==> config.mk <==
export PLATFORM = asap7
export DESIGN_NAME = pipe_chain_flat
export DESIGN_NICKNAME = d
export VERILOG_FILES = /design/src/rtl/pipe_pkg.sv /design/src/rtl/pipe_chain_if.sv /design/src/rtl/pipe_stage.sv /design/src/rtl/pipe_chain.sv /design/src/flat_wrapper.sv
export SDC_FILE = /design/constraint.sdc
export NUM_CORES = 1
export LEC_CHECK = 0
export BUFFER_PORTS_ARGS = -buffer_cell BUFx2_ASAP7_75t_R
export CELL_PAD_IN_SITES_DETAIL_PLACEMENT = 1
export CELL_PAD_IN_SITES_GLOBAL_PLACEMENT = 2
export CORE_ASPECT_RATIO = 1.25
export CORE_MARGIN = 2
export CORE_UTILIZATION = 35
export CORNER = TC
export DETAILED_ROUTE_END_ITERATION = 6
export GPL_TIMING_DRIVEN = 0
export PLACE_DENSITY_LB_ADDON = 0.1
export SLEW_MARGIN = 10
export SYNTH_ARGS = -nofsm -noshare
export SYNTH_HDL_FRONTEND = slang
export SYNTH_SLANG_ARGS = --single-unit
==> constraint.sdc <==
# times in ps, capacitances in fF
create_clock -name clk -period 260 [get_ports clk]
set_input_delay 78 -clock clk [delete_from_list [all_inputs] [get_ports clk]]
set_output_delay 78 -clock clk [all_outputs]
set_load 2 [all_outputs]
==> src/rtl/pipe_pkg.sv <==
// pipe_chain shared package
// Occupancy width helper and identity mask defaults
package pipe_pkg;

  localparam logic [63:0] MASK_ONES  = '1;
  localparam logic [63:0] MASK_ZEROS = '0;

  function automatic int occ_width(input int depth);
    return $clog2(depth + 1);
  endfunction

endpackage

==> src/rtl/pipe_chain_if.sv <==
// pipe_chain handshake bundle
// Upstream valid/ready/data and downstream valid/ready/data
interface pipe_chain_if #(
  parameter int WIDTH = 8
);

  logic             in_valid;
  logic             in_ready;
  logic [WIDTH-1:0] in_data;
  logic             out_valid;
  logic             out_ready;
  logic [WIDTH-1:0] out_data;

  modport master (
    output in_valid,
    output in_data,
    output out_ready,
    input  in_ready,
    input  out_valid,
    input  out_data
  );

  modport slave (
    input  in_valid,
    input  in_data,
    input  out_ready,
    output in_ready,
    output out_valid,
    output out_data
  );

endinterface

==> src/rtl/pipe_stage.sv <==
// One pipeline slot: valid bit plus data word
// clr drops the word, load takes the upstream slot
module pipe_stage #(
  parameter int WIDTH = 8
) (
  input  logic             clk,
  input  logic             reset,
  input  logic             i_load,
  input  logic             i_clr,
  input  logic             i_valid,
  input  logic [WIDTH-1:0] i_data,
  output logic             o_valid,
  output logic [WIDTH-1:0] o_data
);

  logic             r_valid;
  logic [WIDTH-1:0] r_data;

  // slot register: reset clears all, clr only the valid bit
  always_ff @(posedge clk) begin
    if (reset) begin
      r_valid <= 1'b0;
      r_data  <= '0;
    end else if (i_clr) begin
      r_valid <= 1'b0;
    end else if (i_load) begin
      r_valid <= i_valid;
      r_data  <= i_data;
    end
  end

  assign o_valid = r_valid;
  assign o_data  = r_data;

endmodule

==> src/rtl/pipe_chain.sv <==
// Back-pressured register pipeline with stage-0 mask
// Ready chain, warm-up gate, flush and occupancy count
module pipe_chain
  import pipe_pkg::*;
#(
  parameter int               WIDTH    = 8,
  parameter int               DEPTH    = 3,
  parameter logic [WIDTH-1:0] AND_MASK = MASK_ONES[WIDTH-1:0],
  parameter logic [WIDTH-1:0] OR_MASK  = MASK_ZEROS[WIDTH-1:0]
) (
  input  logic                         clk,
  input  logic                         reset,
  input  logic                         flush,
  pipe_chain_if.slave                  bus,
  output logic [occ_width(DEPTH)-1:0]  occupancy,
  output logic                         busy
);

  localparam int OW = occ_width(DEPTH);

  logic             r_en;
  logic [OW-1:0]    r_occ;
  logic [DEPTH-1:0] w_valid;
  logic [DEPTH-1:0] w_rdy;
  logic [DEPTH-1:0] w_vin;
  logic [WIDTH-1:0] w_data [DEPTH];
  logic [WIDTH-1:0] w_din  [DEPTH];
  logic             w_in_acc;
  logic             w_out_acc;

  // ready ripples back from the output; empty slots always accept
  always_comb begin
    w_rdy = '0;
    w_rdy[DEPTH-1] = ~w_valid[DEPTH-1] | bus.out_ready;
    for (int i = DEPTH - 2; i >= 0; i--) begin
      w_rdy[i] = ~w_valid[i] | w_rdy[i+1];
    end
  end

  assign bus.in_ready  = w_rdy[0] & r_en & ~flush;
  assign w_in_acc      = bus.in_valid & bus.in_ready;
  assign bus.out_valid = w_valid[DEPTH-1];
  assign bus.out_data  = w_data[DEPTH-1];
  assign w_out_acc     = bus.out_valid & bus.out_ready;

  // slot inputs: masked word into slot 0, shift from the previous slot
  always_comb begin
    w_vin    = '0;
    w_vin[0] = w_in_acc;
    w_din[0] = (bus.in_data & AND_MASK) | OR_MASK;
    for (int i = 1; i < DEPTH; i++) begin
      w_vin[i] = w_valid[i-1];
      w_din[i] = w_data[i-1];
    end
  end

  for (genvar g = 0; g < DEPTH; g++) begin : g_stage
    pipe_stage #(
      .WIDTH(WIDTH)
    ) u_stage (
      .clk     (clk),
      .reset   (reset),
      .i_load  (w_rdy[g]),
      .i_clr   (flush),
      .i_valid (w_vin[g]),
      .i_data  (w_din[g]),
      .o_valid (w_valid[g]),
      .o_data  (w_data[g])
    );
  end

  // warm-up: block input for the first cycle after reset
  always_ff @(posedge clk) begin
    if (reset) r_en <= 1'b0;
    else       r_en <= 1'b1;
  end

  // occupancy tracks accepted minus delivered words
  always_ff @(posedge clk) begin
    if (reset || flush) begin
      r_occ <= '0;
    end else if (w_in_acc && !w_out_acc) begin
      r_occ <= r_occ + OW'(1);
    end else if (!w_in_acc && w_out_acc) begin
      r_occ <= r_occ - OW'(1);
    end
  end

  assign occupancy = r_occ;
  assign busy      = (r_occ != '0);

endmodule

==> src/flat_wrapper.sv <==
// flat-port wrapper written by rule: the top's interface ports become plain ports
module pipe_chain_flat import pipe_pkg::*;
#(
  parameter int               WIDTH    = 8,
  parameter int               DEPTH    = 3,
  parameter logic [WIDTH-1:0] AND_MASK = MASK_ONES[WIDTH-1:0],
  parameter logic [WIDTH-1:0] OR_MASK  = MASK_ZEROS[WIDTH-1:0]
)
  (clk, reset, flush, occupancy, busy, bus_in_valid, bus_in_data, bus_out_ready, bus_in_ready, bus_out_valid, bus_out_data);
  pipe_chain_if #(.WIDTH(WIDTH)) bus_i ();
  input  logic clk;
  input  logic reset;
  input  logic flush;
  output logic [occ_width(DEPTH)-1:0] occupancy;
  output logic busy;
  input wire logic [$bits(bus_i.in_valid)-1:0] bus_in_valid;
  input wire logic [$bits(bus_i.in_data)-1:0] bus_in_data;
  input wire logic [$bits(bus_i.out_ready)-1:0] bus_out_ready;
  output wire logic [$bits(bus_i.in_ready)-1:0] bus_in_ready;
  output wire logic [$bits(bus_i.out_valid)-1:0] bus_out_valid;
  output wire logic [$bits(bus_i.out_data)-1:0] bus_out_data;
  assign bus_i.in_valid = bus_in_valid;
  assign bus_i.in_data = bus_in_data;
  assign bus_i.out_ready = bus_out_ready;
  assign bus_in_ready = bus_i.in_ready;
  assign bus_out_valid = bus_i.out_valid;
  assign bus_out_data = bus_i.out_data;
  pipe_chain #(.WIDTH(WIDTH), .DEPTH(DEPTH), .AND_MASK(AND_MASK), .OR_MASK(OR_MASK)) u_core (.clk(clk), .reset(reset), .flush(flush), .bus(bus_i), .occupancy(occupancy), .busy(busy));
endmodule
==> run_summary.xml, run 1 <==
<?xml version="1.0" encoding="UTF-8"?>
<metrics>
  <group name="route">
    <metric name="post_detailed_route_drc_marker_count" unit="">0</metric>
    <metric name="route.detailed.vias_per_inst" unit="">5.414</metric>
    <metric name="route.top_layer_used" unit="">M5</metric>
    <metric name="num_vias" unit="">1256</metric>
    <metric name="wl_per_cell" unit="um">1.586</metric>
    <metric name="drt_pre_antenna_iters" unit="">2</metric>
    <metric name="drt_iter0_drc" unit="">10</metric>
    <metric name="ant_nets" unit="">0</metric>
    <metric name="wl_m4" unit="um">27</metric>
    <metric name="wl_m3" unit="um">169</metric>
    <metric name="totalWireLength" unit="um">368</metric>
    <metric name="route.layer.m2.wl" unit="um">151</metric>
  </group>
  <group name="pwr">
    <metric name="max-vdd-ir-drop" unit="uV">2187</metric>
    <metric name="netSwitchingPower" unit="mW">0.06674</metric>
    <metric name="fraction_of_power_consumed_by_combinational_cells" unit="%">13.5</metric>
    <metric name="cellLeakagePower" unit="nW">19.12</metric>
    <metric name="p_int" unit="mW">0.2095</metric>
    <metric name="swShare" unit="%">24.16</metric>
    <metric name="power.density" unit="nW/um2">12290</metric>
    <metric name="power.sequential.fraction" unit="%">52.9</metric>
    <metric name="p_clk_share" unit="%">33.6</metric>
  </group>
  <group name="floorplanning">
    <metric name="dieArea" unit="um2">124.5</metric>
    <metric name="num_rows" unit="">28</metric>
    <metric name="starting_density" unit="%">37.36</metric>
    <metric name="total_core_area" unit="um2">47.76</metric>
    <metric name="dieWidth" unit="um">10.39</metric>
    <metric name="dieHeight" unit="um">11.98</metric>
    <metric name="num_io_pins" unit="">26</metric>
  </group>
  <group name="sta">
    <metric name="fin_crit" unit="ps">278.3</metric>
    <metric name="finalHoldWorstSlack" unit="ps">56.15</metric>
    <metric name="layout_worst_path_cycle_share" unit="%">107.0</metric>
    <metric name="final_worst_setup_slack" unit="ps">-18.25</metric>
    <metric name="achievable_freq" unit="GHz">3.594</metric>
    <metric name="setup_repair_after_global_routing_missed_its_margin" unit="">yes</metric>
    <metric name="max_slew.worst_pin.slew" unit="ps">72.80</metric>
    <metric name="timing.setup.tns" unit="ps">-18.25</metric>
    <metric name="maxSlewHeadroom" unit="%">77.25</metric>
    <metric name="timing.final.hold_violations" unit="">0</metric>
    <metric name="finalMaxSlewViolations" unit="">0</metric>
    <metric name="finalClockSkew" unit="ps">3.628</metric>
    <metric name="finalSetupViolCount" unit="">1</metric>
  </group>
  <group name="job">
    <metric name="maxCapViolations" unit="">0</metric>
  </group>
  <group name="setup_path">
    <metric name="worstRegToRegCells" unit="">6</metric>
    <metric name="crit_path_start_kind" unit="">input pin</metric>
    <metric name="cell_type_of_the_slowest_stage_on_the_worst_timing_path" unit="">BUFx3</metric>
    <metric name="crit_required" unit="ps">182</metric>
    <metric name="critical_path.reg2reg.startpoint" unit="">u_core.g_stage[2].u_stage.o_valid</metric>
    <metric name="critPathMostFrequentCell" unit="">BUFx3</metric>
    <metric name="r2r-end" unit="">u_core.occupancy[1]</metric>
    <metric name="max_fanout_on_critical_path" unit="">10</metric>
    <metric name="kind_of_capture_point_of_the_worst_setup_path" unit="">output port</metric>
    <metric name="regToRegSetupSlack" unit="ps">9</metric>
    <metric name="critPathMaxStageDelay" unit="ps">33</metric>
    <metric name="worst-setup-path-type" unit="">in -&gt; out</metric>
    <metric name="worstPathCellList" unit="">BUFx2 -&gt; INVx2 -&gt; BUFx3 -&gt; AND3x1 -&gt; BUFx3</metric>
    <metric name="crit_arrival" unit="ps">200</metric>
  </group>
  <group name="run_status">
    <metric name="failed_checks" unit="">negative setup slack</metric>
    <metric name="status" unit="">complete, but fails checks</metric>
  </group>
  <group name="layout">
    <metric name="fillerInstances" unit="">338</metric>
    <metric name="final_cell_mix" unit="">BUFx2 (34), DFFHQNx1 (30), INVx1 (29), OA211x2 (25), AO21x1 (20)</metric>
    <metric name="areaGrowthSynthToFinish" unit="%">25.98</metric>
    <metric name="layout_commonest_cell" unit="">BUFx2</metric>
    <metric name="final-seq-area" unit="um2">8.748</metric>
    <metric name="antenna_cells_inserted" unit="">0</metric>
    <metric name="multi_input_area" unit="um2">7.275</metric>
    <metric name="final_util" unit="%">47.07</metric>
    <metric name="final_net_count" unit="">188</metric>
    <metric name="final-instance-count-excl-fill" unit="">232</metric>
    <metric name="post_route_cells_drive_above_1_share" unit="%">42.61</metric>
  </group>
  <group name="global_routing">
    <metric name="wire_length_of_the_first_global_routing_pass" unit="um">593</metric>
    <metric name="grt_pass1_vias" unit="">1269</metric>
    <metric name="grt_max_degree" unit="">11</metric>
    <metric name="grt_usage" unit="%">3.667</metric>
    <metric name="overflow" unit="">0</metric>
  </group>
  <group name="clock_tree">
    <metric name="cts_num_sinks" unit="">30</metric>
    <metric name="ctsRootBufferMaster" unit="">BUFx2</metric>
    <metric name="clock_latency" unit="ps">50</metric>
    <metric name="clock_tree.htree_level_count" unit="">2</metric>
    <metric name="ctsLongestPathBuffers" unit="">2</metric>
    <metric name="cts.reportedPaths.clkPinSlew" unit="ps">28</metric>
    <metric name="tritoncts" unit="">built</metric>
    <metric name="cts-buffers-inserted" unit="">5</metric>
  </group>
  <group name="worst_hold_path">
    <metric name="min_path_type" unit="">in -&gt; reg</metric>
    <metric name="hold_path_depth" unit="">2</metric>
    <metric name="holdPathEnd" unit="">u_core.g_stage[0].u_stage.o_data[1]</metric>
    <metric name="holdCritStartpoint" unit="">bus_in_data[1]</metric>
  </group>
  <group name="synthesis">
    <metric name="syn-mean-instance-area" unit="um2">0.1284</metric>
    <metric name="synth_comb_area_leader" unit="">compound AO/OA/AOI/OAI gates</metric>
    <metric name="gate_count_after_technology_mapping" unit="">139</metric>
    <metric name="yosys_register_bits" unit="">30</metric>
    <metric name="post_synth_fa_ha_maj_area_fraction" unit="%">0</metric>
    <metric name="synthDistinctLibCells" unit="">15</metric>
    <metric name="synth_warn" unit="">1</metric>
    <metric name="synthesis.nets" unit="">152</metric>
    <metric name="yosys.area_share.xor_xnor" unit="%">0</metric>
    <metric name="synth-compound-area-share" unit="%">30.64</metric>
    <metric name="synth.yosys.seq_area_share" unit="%">49.02</metric>
    <metric name="synth_area" unit="um2">17.85</metric>
    <metric name="synthSimpleGateAreaFrac" unit="%">10.13</metric>
  </group>
  <group name="place">
    <metric name="numPortBuffers" unit="">25</metric>
    <metric name="hpwlAfterDp" unit="um">291</metric>
    <metric name="placedCellCount" unit="">220</metric>
    <metric name="pre_cts_ws" unit="ps">-49.84</metric>
    <metric name="gpl.final_weighted_congestion" unit="">0.4933</metric>
  </group>
</metrics>
critical path: cells and delay by family:
family	cells	cell delay, ps
buffers and inverters	4	90
AND/OR/NAND/NOR	1	29
logic make-up (layout without fill, tap and decap cells):
group                  after synthesis  count (layout)
flip-flops                          30              30
buffers and inverters               37              74
AND/OR/NAND/NOR                     20              20
AO/OA/AOI/OAI                       52              52
layout make-up:
| type | count | share of cell area [%] |
|---|---|---|
| plain buffers | 6 | 2.010 |
| flip-flops and latches | 30 | 38.91 |
| repair buffers | 30 | 10.18 |
| inverters | 30 | 5.901 |
| multi-input cells | 72 | 32.36 |
| clock buffers | 8 | 3.372 |
| well taps | 56 | 7.263 |
Yosys cell counts (all sizes together):
library cell,instances,share of area [%]
AND2,1,0.49
AND3,3,1.5
AND4,1,0.65
AO21,20,9.8
AOI21,5,3.3
BUF,7,2.9
DFFHQN,30,49
INV,30,7.4
NAND2,9,4.4
OA21,1,0.57
OA211,25,16
OAI21,1,0.65
OR2,2,0.98
OR3,2,0.98
OR4,2,1.1
state kept, by name, summed over array words and instances, names as in the netlist:
signal,flops
u_core.g_stage.u_stage.o_valid,3
u_core.g_stage.u_stage.o_data,24
u_core.occupancy,2
u_core.r_en,1
through the flow:
| step | total power [mW] | instance area (um2) |
|---|---|---|
| 3_5_place_dp | 0.1891 | 21.30 |
| 6_report | 0.2762 | 22.48 |
| 5_1_grt | 0.2856 | 22.48 |
| 4_1_cts | 0.2786 | 22.61 |
| 3_3_place_gp | 0.1885 | 21.30 |
| 2_1_floorplan | 0.1791 | 17.85 |
power by group through the flow:
stage | clock network (mW) | logic (mW) | registers (mW)
after floorplan | 0 | 0.0276 | 0.151
after global placement | 0 | 0.0368 | 0.152
after detailed placement | 0 | 0.0373 | 0.152
after CTS | 0.0946 | 0.0379 | 0.146
after global routing | 0.0995 | 0.0397 | 0.146
final | 0.0929 | 0.0373 | 0.146
layer usage:
metal  vias to the layer above  global-route usage [%]
M5                           0                   1.843
M4                          17                   2.194
M2                         660                   7.117
M3                          40                   6.845
M6                           0                       0
M1                         539                       -
M7                           -                       0
repair_timing:
action	in CTS	in global routing
hold endpoints to repair	0	0
gates cloned	0	0
hold buffers	0	0
pin swaps	1	2
endpoints found under the setup margin	1	2
gates resized for setup	5	1
setup buffers	5	0
how the worst max path moves through the flow:
stage                         endpoint  slack, ps  depth (start not counted)                         startpoint
after global placement    bus_in_ready        -49                          5                      bus_out_ready
final                     bus_in_ready        -18                          5                              flush
after floorplan           bus_in_ready        0.8                          3                      bus_out_ready
after detailed placement  bus_in_ready        -50                          5                      bus_out_ready
after global routing      bus_in_ready        -25                          3  u_core.g_stage[2].u_stage.o_valid
after CTS                 bus_in_ready        -32                          4  u_core.g_stage[0].u_stage.o_valid
Power figures use the tool's default switching activity.
==> run 2: changes to the inputs <==
--- a/config.mk
+++ b/config.mk
@@ -14,6 +14,7 @@
 export CORNER = TC
 export DETAILED_ROUTE_END_ITERATION = 6
 export GPL_TIMING_DRIVEN = 0
+export MAX_ROUTING_LAYER = M5
 export PLACE_DENSITY_LB_ADDON = 0.1
 export SLEW_MARGIN = 10
 export SYNTH_ARGS = -nofsm -noshare
==> run 2 against run 1 <==
The run still ends with negative setup slack unresolved. Critical path depth stayed put. Clock-buffer cell count stayed put. Non-clock buffer count stayed put. Sequential share of layout area stayed put. Total power is 0.13% higher. Critical endpoint unchanged.
==> run_summary.xml, run 2 (synthesis gave the netlist of run 1 again) <==
<?xml version="1.0" encoding="UTF-8"?>
<metrics>
  <group name="global_routing">
    <metric name="grt_pass1_vias" unit="">1280</metric>
    <metric name="grt_max_degree" unit="">11</metric>
    <metric name="grt_usage" unit="%">4.760</metric>
    <metric name="overflow" unit="">0</metric>
    <metric name="wire_length_of_the_first_global_routing_pass" unit="um">588</metric>
  </group>
  <group name="pwr">
    <metric name="max-vdd-ir-drop" unit="uV">2213</metric>
    <metric name="power.density" unit="nW/um2">12300</metric>
    <metric name="report.power.total" unit="mW">0.2766</metric>
    <metric name="cellLeakagePower" unit="nW">19.12</metric>
    <metric name="netSwitchingPower" unit="mW">0.06710</metric>
    <metric name="p_int" unit="mW">0.2094</metric>
    <metric name="p_clk_share" unit="%">33.7</metric>
    <metric name="fraction_of_power_consumed_by_combinational_cells" unit="%">13.5</metric>
    <metric name="swShare" unit="%">24.26</metric>
    <metric name="power.sequential.fraction" unit="%">52.8</metric>
  </group>
  <group name="setup_path">
    <metric name="crit_family" unit="">buffers and inverters</metric>
    <metric name="worstRegToRegCells" unit="">6</metric>
    <metric name="kind_of_capture_point_of_the_worst_setup_path" unit="">output port</metric>
    <metric name="total_number_of_cells_along_the_worst_setup_path" unit="">5</metric>
    <metric name="max_fanout_on_critical_path" unit="">10</metric>
    <metric name="critical_path.reg2reg.startpoint" unit="">u_core.g_stage[2].u_stage.o_valid</metric>
    <metric name="worstPathCellList" unit="">BUFx2 -&gt; INVx2 -&gt; BUFx3 -&gt; AND3x1 -&gt; BUFx3</metric>
    <metric name="crit_required" unit="ps">182</metric>
    <metric name="timing.critical_path.buf_inv" unit="">4</metric>
    <metric name="crit_arrival" unit="ps">200</metric>
    <metric name="cell_type_of_the_slowest_stage_on_the_worst_timing_path" unit="">BUFx3</metric>
    <metric name="critPathMaxStageDelay" unit="ps">33</metric>
    <metric name="worst-setup-path-type" unit="">in -&gt; out</metric>
    <metric name="crit_path_start_kind" unit="">input pin</metric>
    <metric name="critPathMostFrequentCell" unit="">BUFx3</metric>
    <metric name="regToRegSetupSlack" unit="ps">9</metric>
    <metric name="r2r-end" unit="">u_core.occupancy[1]</metric>
  </group>
  <group name="sta">
    <metric name="fin_crit" unit="ps">278.0</metric>
    <metric name="final_worst_setup_slack" unit="ps">-18.02</metric>
    <metric name="finalSetupViolCount" unit="">1</metric>
    <metric name="finalClockSkew" unit="ps">3.588</metric>
    <metric name="finalMaxSlewViolations" unit="">0</metric>
    <metric name="achievable_freq" unit="GHz">3.597</metric>
    <metric name="max_slew.worst_pin.slew" unit="ps">72.46</metric>
    <metric name="maxSlewHeadroom" unit="%">77.36</metric>
    <metric name="setup_repair_after_global_routing_missed_its_margin" unit="">yes</metric>
    <metric name="timing.final.hold_violations" unit="">0</metric>
    <metric name="layout_worst_path_cycle_share" unit="%">106.9</metric>
  </group>
  <group name="route">
    <metric name="ant_nets" unit="">0</metric>
    <metric name="post_detailed_route_drc_marker_count" unit="">0</metric>
    <metric name="drt_iter0_drc" unit="">8</metric>
    <metric name="drt_pre_antenna_iters" unit="">2</metric>
    <metric name="totalWireLength" unit="um">370</metric>
    <metric name="route.detailed.vias_per_inst" unit="">5.401</metric>
    <metric name="wl_m4" unit="um">32</metric>
    <metric name="route.top_layer_used" unit="">M5</metric>
    <metric name="wl_per_cell" unit="um">1.595</metric>
    <metric name="num_vias" unit="">1253</metric>
    <metric name="route.layer.m2.wl" unit="um">147</metric>
    <metric name="wl_m3" unit="um">169</metric>
  </group>
  <group name="floorplanning">
    <metric name="num_io_pins" unit="">26</metric>
    <metric name="dieWidth" unit="um">10.39</metric>
    <metric name="num_rows" unit="">28</metric>
    <metric name="total_core_area" unit="um2">47.76</metric>
    <metric name="dieArea" unit="um2">124.5</metric>
    <metric name="dieHeight" unit="um">11.98</metric>
    <metric name="starting_density" unit="%">37.36</metric>
  </group>
  <group name="place">
    <metric name="numPortBuffers" unit="">25</metric>
    <metric name="hpwlAfterDp" unit="um">291</metric>
    <metric name="gpl.final_weighted_congestion" unit="">0.5238</metric>
    <metric name="placed_cell_area" unit="um2">21.30</metric>
  </group>
  <group name="clock_tree">
    <metric name="cts.reportedPaths.clkPinSlew" unit="ps">28</metric>
    <metric name="clock_latency" unit="ps">50</metric>
    <metric name="ctsLongestPathBuffers" unit="">2</metric>
    <metric name="ctsRootBufferMaster" unit="">BUFx2</metric>
    <metric name="cts_num_sinks" unit="">30</metric>
    <metric name="tritoncts" unit="">built</metric>
    <metric name="cts-buffers-inserted" unit="">5</metric>
    <metric name="clock_tree.htree_level_count" unit="">2</metric>
    <metric name="cts-hold-fix-buffers" unit="">0</metric>
  </group>
  <group name="layout">
    <metric name="layout_commonest_cell" unit="">BUFx2</metric>
    <metric name="antenna_cells_inserted" unit="">0</metric>
    <metric name="post_route_cells_drive_above_1_share" unit="%">42.61</metric>
    <metric name="areaGrowthSynthToFinish" unit="%">25.98</metric>
    <metric name="layout.cell_area.non_filler" unit="um2">22.48</metric>
    <metric name="final_net_count" unit="">188</metric>
    <metric name="largest_register_ffs" unit="">24</metric>
    <metric name="final_util" unit="%">47.07</metric>
    <metric name="final_cell_mix" unit="">BUFx2 (34), DFFHQNx1 (30), INVx1 (29), OA211x2 (25), AO21x1 (20)</metric>
  </group>
  <group name="worst_hold_path">
    <metric name="hold_path_depth" unit="">2</metric>
    <metric name="holdCritStartpoint" unit="">bus_in_data[1]</metric>
    <metric name="min_path_type" unit="">in -&gt; reg</metric>
    <metric name="holdPathEnd" unit="">u_core.g_stage[0].u_stage.o_data[1]</metric>
  </group>
  <group name="job">
    <metric name="maxCapViolations" unit="">0</metric>
  </group>
  <group name="run_status">
    <metric name="status" unit="">complete, but fails checks</metric>
    <metric name="failed_checks" unit="">negative setup slack</metric>
  </group>
</metrics>
==> run 2: cell counts in the layout (fill, tap and decap cells not counted) <==
No cell type changed its count.
==> run 2: worst max path at each step <==
| stage | slack [ps] | start | to |
|---|---|---|---|
| floorplan | 0.8 | bus_out_ready | bus_in_ready |
| global placement | -49 | bus_out_ready | bus_in_ready |
| detailed placement | -50 | bus_out_ready | bus_in_ready |
| CTS | -32 | u_core.g_stage[0].u_stage.o_valid | bus_in_ready |
| global route | -25 | u_core.g_stage[2].u_stage.o_valid | bus_in_ready |
| finish | -18 | flush | bus_in_ready |
==> run 2: per-layer routing <==
layer  vias to the layer above  track usage, %
M7                           -               -
M6                           0               -
M5                           0           1.843
M4                          18           2.448
M3                          40           6.797
M2                         656           6.922
M1                         539               -
==> run 2: stage by stage <==
step / TNS [ps] / hold slack, ps / cells / worst slack (ps)
after global placement: -92.89 / 51.19 / 220 / -49.13
after floorplan: 0 / 50.85 / 139 / 0.7844
after CTS: -31.80 / 55.22 / 233 / -31.80
final: -18.02 / 55.89 / 232 / -18.02
after global routing: -24.77 / 52.58 / 232 / -24.77
after detailed placement: -106.0 / 52.50 / 220 / -49.87
==> run 2: repair_timing <==
| item | in CTS | in global routing |
|---|---|---|
| setup endpoints to repair | 1 | 2 |
| cloned | 0 | 0 |
| gates resized for setup | 5 | 1 |
| pin swaps | 1 | 2 |
| setup buffers | 5 | 0 |
==> run 2: layout make-up <==
| class | instances | area [um2] |
|---|---|---|
| Tap cell | 56 | 1.633 |
| Buffer | 6 | 0.4520 |
| Fill cell | 338 | 25.28 |
| Multi-Input combinational cell | 72 | 7.275 |
| Sequential cell | 30 | 8.748 |
| Clock buffer | 8 | 0.7582 |
| Inverter | 30 | 1.327 |
| Timing Repair Buffer | 30 | 2.289 |
==> run 2: power by group through the flow <==
stage	logic, mW	registers, mW	clock network [mW]
2_1_floorplan	0.0276	0.151	0
3_3_place_gp	0.0368	0.152	0
3_5_place_dp	0.0373	0.152	0
4_1_cts	0.0379	0.146	0.0946
5_1_grt	0.0397	0.146	0.0995
6_report	0.0373	0.146	0.0932
==> run 3: changes to the inputs <==
--- a/config.mk
+++ b/config.mk
@@ -5,6 +5,7 @@
 export SDC_FILE = /design/constraint.sdc
 export NUM_CORES = 1
 export LEC_CHECK = 0
+export ABC_AREA = 1
 export BUFFER_PORTS_ARGS = -buffer_cell BUFx2_ASAP7_75t_R
 export CELL_PAD_IN_SITES_DETAIL_PLACEMENT = 1
 export CELL_PAD_IN_SITES_GLOBAL_PLACEMENT = 2
==> run 3 against run 2 <==
Sequential share of layout area down 2.6 points. Global-route usage fell by 0.11 points. Utilization rose by 0.46 points. Clock skew increased by 0.87 ps. Critical path type is now reg -> out. Combinational power rose by 8.0%. Via count shrank 1.8%. Synthesized cell count rose by 0.72%. Sequential cell count unchanged. The flow still finishes with violations (negative setup slack).
==> run_summary.xml, run 3 <==
<?xml version="1.0" encoding="UTF-8"?>
<metrics>
  <group name="setup_path">
    <metric name="crit_path_start_kind" unit="">flip-flop</metric>
    <metric name="crit_arrival" unit="ps">206</metric>
    <metric name="crit_required" unit="ps">182</metric>
    <metric name="max_fanout_on_critical_path" unit="">2</metric>
    <metric name="kind_of_capture_point_of_the_worst_setup_path" unit="">output port</metric>
    <metric name="regToRegSetupSlack" unit="ps">13</metric>
    <metric name="worst-setup-path-type" unit="">reg -&gt; out</metric>
  </group>
  <group name="route">
    <metric name="ant_nets" unit="">0</metric>
    <metric name="drt_pre_antenna_iters" unit="">3</metric>
    <metric name="drt_iter0_drc" unit="">7</metric>
    <metric name="totalWireLength" unit="um">354</metric>
    <metric name="wl_per_cell" unit="um">1.469</metric>
    <metric name="route.detailed.vias_per_inst" unit="">5.108</metric>
    <metric name="num_vias" unit="">1231</metric>
    <metric name="post_detailed_route_drc_marker_count" unit="">0</metric>
  </group>
  <group name="floorplanning">
    <metric name="starting_density" unit="%">37.07</metric>
    <metric name="dieArea" unit="um2">128.7</metric>
    <metric name="dieWidth" unit="um">10.56</metric>
    <metric name="total_core_area" unit="um2">50.74</metric>
    <metric name="num_io_pins" unit="">26</metric>
    <metric name="num_rows" unit="">29</metric>
    <metric name="dieHeight" unit="um">12.20</metric>
  </group>
  <group name="clock_tree">
    <metric name="ctsRootBufferMaster" unit="">BUFx2</metric>
    <metric name="ctsLongestPathBuffers" unit="">2</metric>
    <metric name="cts.reportedPaths.clkPinSlew" unit="ps">29</metric>
    <metric name="clock_latency" unit="ps">50</metric>
    <metric name="clock_tree.htree_level_count" unit="">2</metric>
    <metric name="cts_num_sinks" unit="">30</metric>
    <metric name="tritoncts" unit="">built</metric>
    <metric name="cts-buffers-inserted" unit="">5</metric>
  </group>
  <group name="job">
    <metric name="maxCapViolations" unit="">0</metric>
  </group>
  <group name="run_status">
    <metric name="failed_checks" unit="">negative setup slack</metric>
    <metric name="status" unit="">complete, but fails checks</metric>
  </group>
  <group name="layout">
    <metric name="layout_commonest_cell" unit="">BUFx2</metric>
    <metric name="areaGrowthSynthToFinish" unit="%">28.22</metric>
    <metric name="antenna_cells_inserted" unit="">0</metric>
    <metric name="post_route_cells_drive_above_1_share" unit="%">48.09</metric>
    <metric name="final_net_count" unit="">195</metric>
    <metric name="final-instance-count-excl-fill" unit="">241</metric>
    <metric name="largest_register_ffs" unit="">24</metric>
    <metric name="final_cell_mix" unit="">BUFx2 (32), DFFHQNx1 (30), INVx1 (28), NAND2x1 (20), OA21x2 (18)</metric>
  </group>
  <group name="sta">
    <metric name="timing.final.hold_violations" unit="">0</metric>
    <metric name="finalHoldWorstSlack" unit="ps">46.77</metric>
    <metric name="timing.setup.tns" unit="ps">-23.60</metric>
    <metric name="layout_worst_path_cycle_share" unit="%">109.1</metric>
    <metric name="final_worst_setup_slack" unit="ps">-23.60</metric>
    <metric name="fin_crit" unit="ps">283.6</metric>
    <metric name="setup_repair_after_global_routing_missed_its_margin" unit="">yes</metric>
    <metric name="achievable_freq" unit="GHz">3.526</metric>
    <metric name="finalMaxSlewViolations" unit="">0</metric>
    <metric name="maxSlewHeadroom" unit="%">76.09</metric>
    <metric name="finalClockSkew" unit="ps">4.462</metric>
    <metric name="max_slew.worst_pin.slew" unit="ps">76.51</metric>
    <metric name="finalSetupViolCount" unit="">1</metric>
  </group>
  <group name="synthesis">
    <metric name="yosys_register_bits" unit="">30</metric>
    <metric name="synthMostInstantiatedCell" unit="">DFFHQNx1</metric>
    <metric name="ys_async_sr_fraction" unit="%">0</metric>
    <metric name="post_synth_main_area_contributors" unit="">DFFHQNx1 (47%), OA211x2 (9.9%), OA21x2 (9.8%)</metric>
    <metric name="synth.yosys.seq_area_share" unit="%">46.51</metric>
    <metric name="synth_top_cells_by_count" unit="">DFFHQNx1 (30), INVx1 (29), NAND2x1 (20)</metric>
    <metric name="gate_count_after_technology_mapping" unit="">140</metric>
    <metric name="synth_top_cell_area_share" unit="%">46.51</metric>
    <metric name="synth_warn" unit="">1</metric>
    <metric name="synth_area" unit="um2">18.81</metric>
    <metric name="synth_area_leader_cell" unit="">DFFHQNx1</metric>
    <metric name="synthDistinctLibCells" unit="">17</metric>
    <metric name="ys_dominant_reg_cell" unit="">DFFHQNx1</metric>
    <metric name="syn-mean-instance-area" unit="um2">0.1343</metric>
    <metric name="synthesis.nets" unit="">153</metric>
  </group>
  <group name="global_routing">
    <metric name="global_route.usage.m4" unit="%">2.315</metric>
    <metric name="use_m3" unit="%">7.578</metric>
    <metric name="m2_usage_grt" unit="%">5.606</metric>
    <metric name="grt_usage" unit="%">4.651</metric>
    <metric name="busiest_layer" unit="">M3</metric>
    <metric name="grt_pass1_vias" unit="">1305</metric>
    <metric name="wire_length_of_the_first_global_routing_pass" unit="um">570</metric>
    <metric name="grt_max_degree" unit="">11</metric>
    <metric name="overflow" unit="">0</metric>
  </group>
  <group name="pwr">
    <metric name="power.density" unit="nW/um2">11610</metric>
    <metric name="swShare" unit="%">24.77</metric>
    <metric name="p_int" unit="mW">0.2106</metric>
    <metric name="power.sequential.fraction" unit="%">52.6</metric>
    <metric name="cellLeakagePower" unit="nW">20.25</metric>
    <metric name="p_clk_share" unit="%">33.0</metric>
    <metric name="max-vdd-ir-drop" unit="uV">2621</metric>
    <metric name="netSwitchingPower" unit="mW">0.06937</metric>
    <metric name="fraction_of_power_consumed_by_combinational_cells" unit="%">14.4</metric>
  </group>
  <group name="place">
    <metric name="gpl.final_weighted_congestion" unit="">0.5346</metric>
    <metric name="numPortBuffers" unit="">25</metric>
    <metric name="placedCellCount" unit="">223</metric>
    <metric name="hpwlAfterDp" unit="um">283.7</metric>
    <metric name="pre_cts_ws" unit="ps">-50.49</metric>
  </group>
  <group name="worst_hold_path">
    <metric name="min_path_type" unit="">in -&gt; reg</metric>
  </group>
</metrics>
run 3: cell count changes in the layout (fill, tap and decap cells not counted), moves of 3 or more:
cell     before  now
AO21x1       20    0
BUFx3         8   11
OA21x2        1   18
AND3x1        3    0
NAND3x1       0    3
NAND2x1       9   20
NOR2x1        0    5
OA211x2      25   16
run 3: worst max-delay path, cell delays in order, from the launching register on:
cell and delay, ps:
DFFHQNx1 66, NOR2x2 19, NAND2x2 11, OAI21x1 21, NOR2x2 17, BUFx6f 20
run 3: through the flow:
stage               total power [mW]  instance area, um2  util [%]
floorplan                     0.1805               18.81         -
global placement              0.1906               22.32     43.99
detailed placement            0.1912               22.32     43.99
CTS                           0.2821               23.68     46.67
global route                  0.2893               24.12     47.53
finish                        0.2800               24.12     47.53
run 3: logic make-up after synthesis:
family,share of synthesized area [%]
AND/OR/NAND/NOR,20.23
XOR/XNOR,0.8527
flip-flops,46.51
AO/OA/AOI/OAI,24.03
buffers and inverters,8.372
run 3: final timing paths:
check / from / endpoint / cells after the start
max: u_core.g_stage[2].u_stage.o_valid / bus_in_ready / 5
max reg2reg: u_core.g_stage[2].u_stage.o_valid / u_core.occupancy[1] / 8
min: bus_in_data[2] / u_core.g_stage[0].u_stage.o_data[2] / 2
min reg2reg: u_core.g_stage[0].u_stage.o_data[1] / u_core.g_stage[1].u_stage.o_data[1] / 2
run 3: cell type report:
type / count / area, um2
fillers: 352 / 26.62
flip-flops and latches: 30 / 8.748
multi-input cells: 77 / 8.486
repair buffers: 35 / 2.843
well taps: 58 / 1.691
inverters: 29 / 1.283
clock buffers: 8 / 0.7582
plain buffers: 4 / 0.3062
run 3: power groups by stage:
stage	Sequential (mW)	Clock (mW)	Combinational, mW
floorplan	0.153	0	0.0278
global placement	0.153	0	0.0376
detailed placement	0.153	0	0.0382
CTS	0.147	0.0952	0.0394
global route	0.148	0.0985	0.0430
finish	0.147	0.0923	0.0403
run 3: layer usage:
metal | part of all wire, % | wire length, um
M7 | 0 | 0
M6 | 0 | 0
M5 | 6.8 | 24
M4 | 7.9 | 28
M3 | 50 | 178
M2 | 35 | 123
run 3: timing repair:
action                                  in CTS  in global routing
pin swaps                                    3                  6
resized for setup                            2                  2
hold buffers                                 0                  0
setup buffers                                6                  4
endpoints found under the setup margin       1                  4
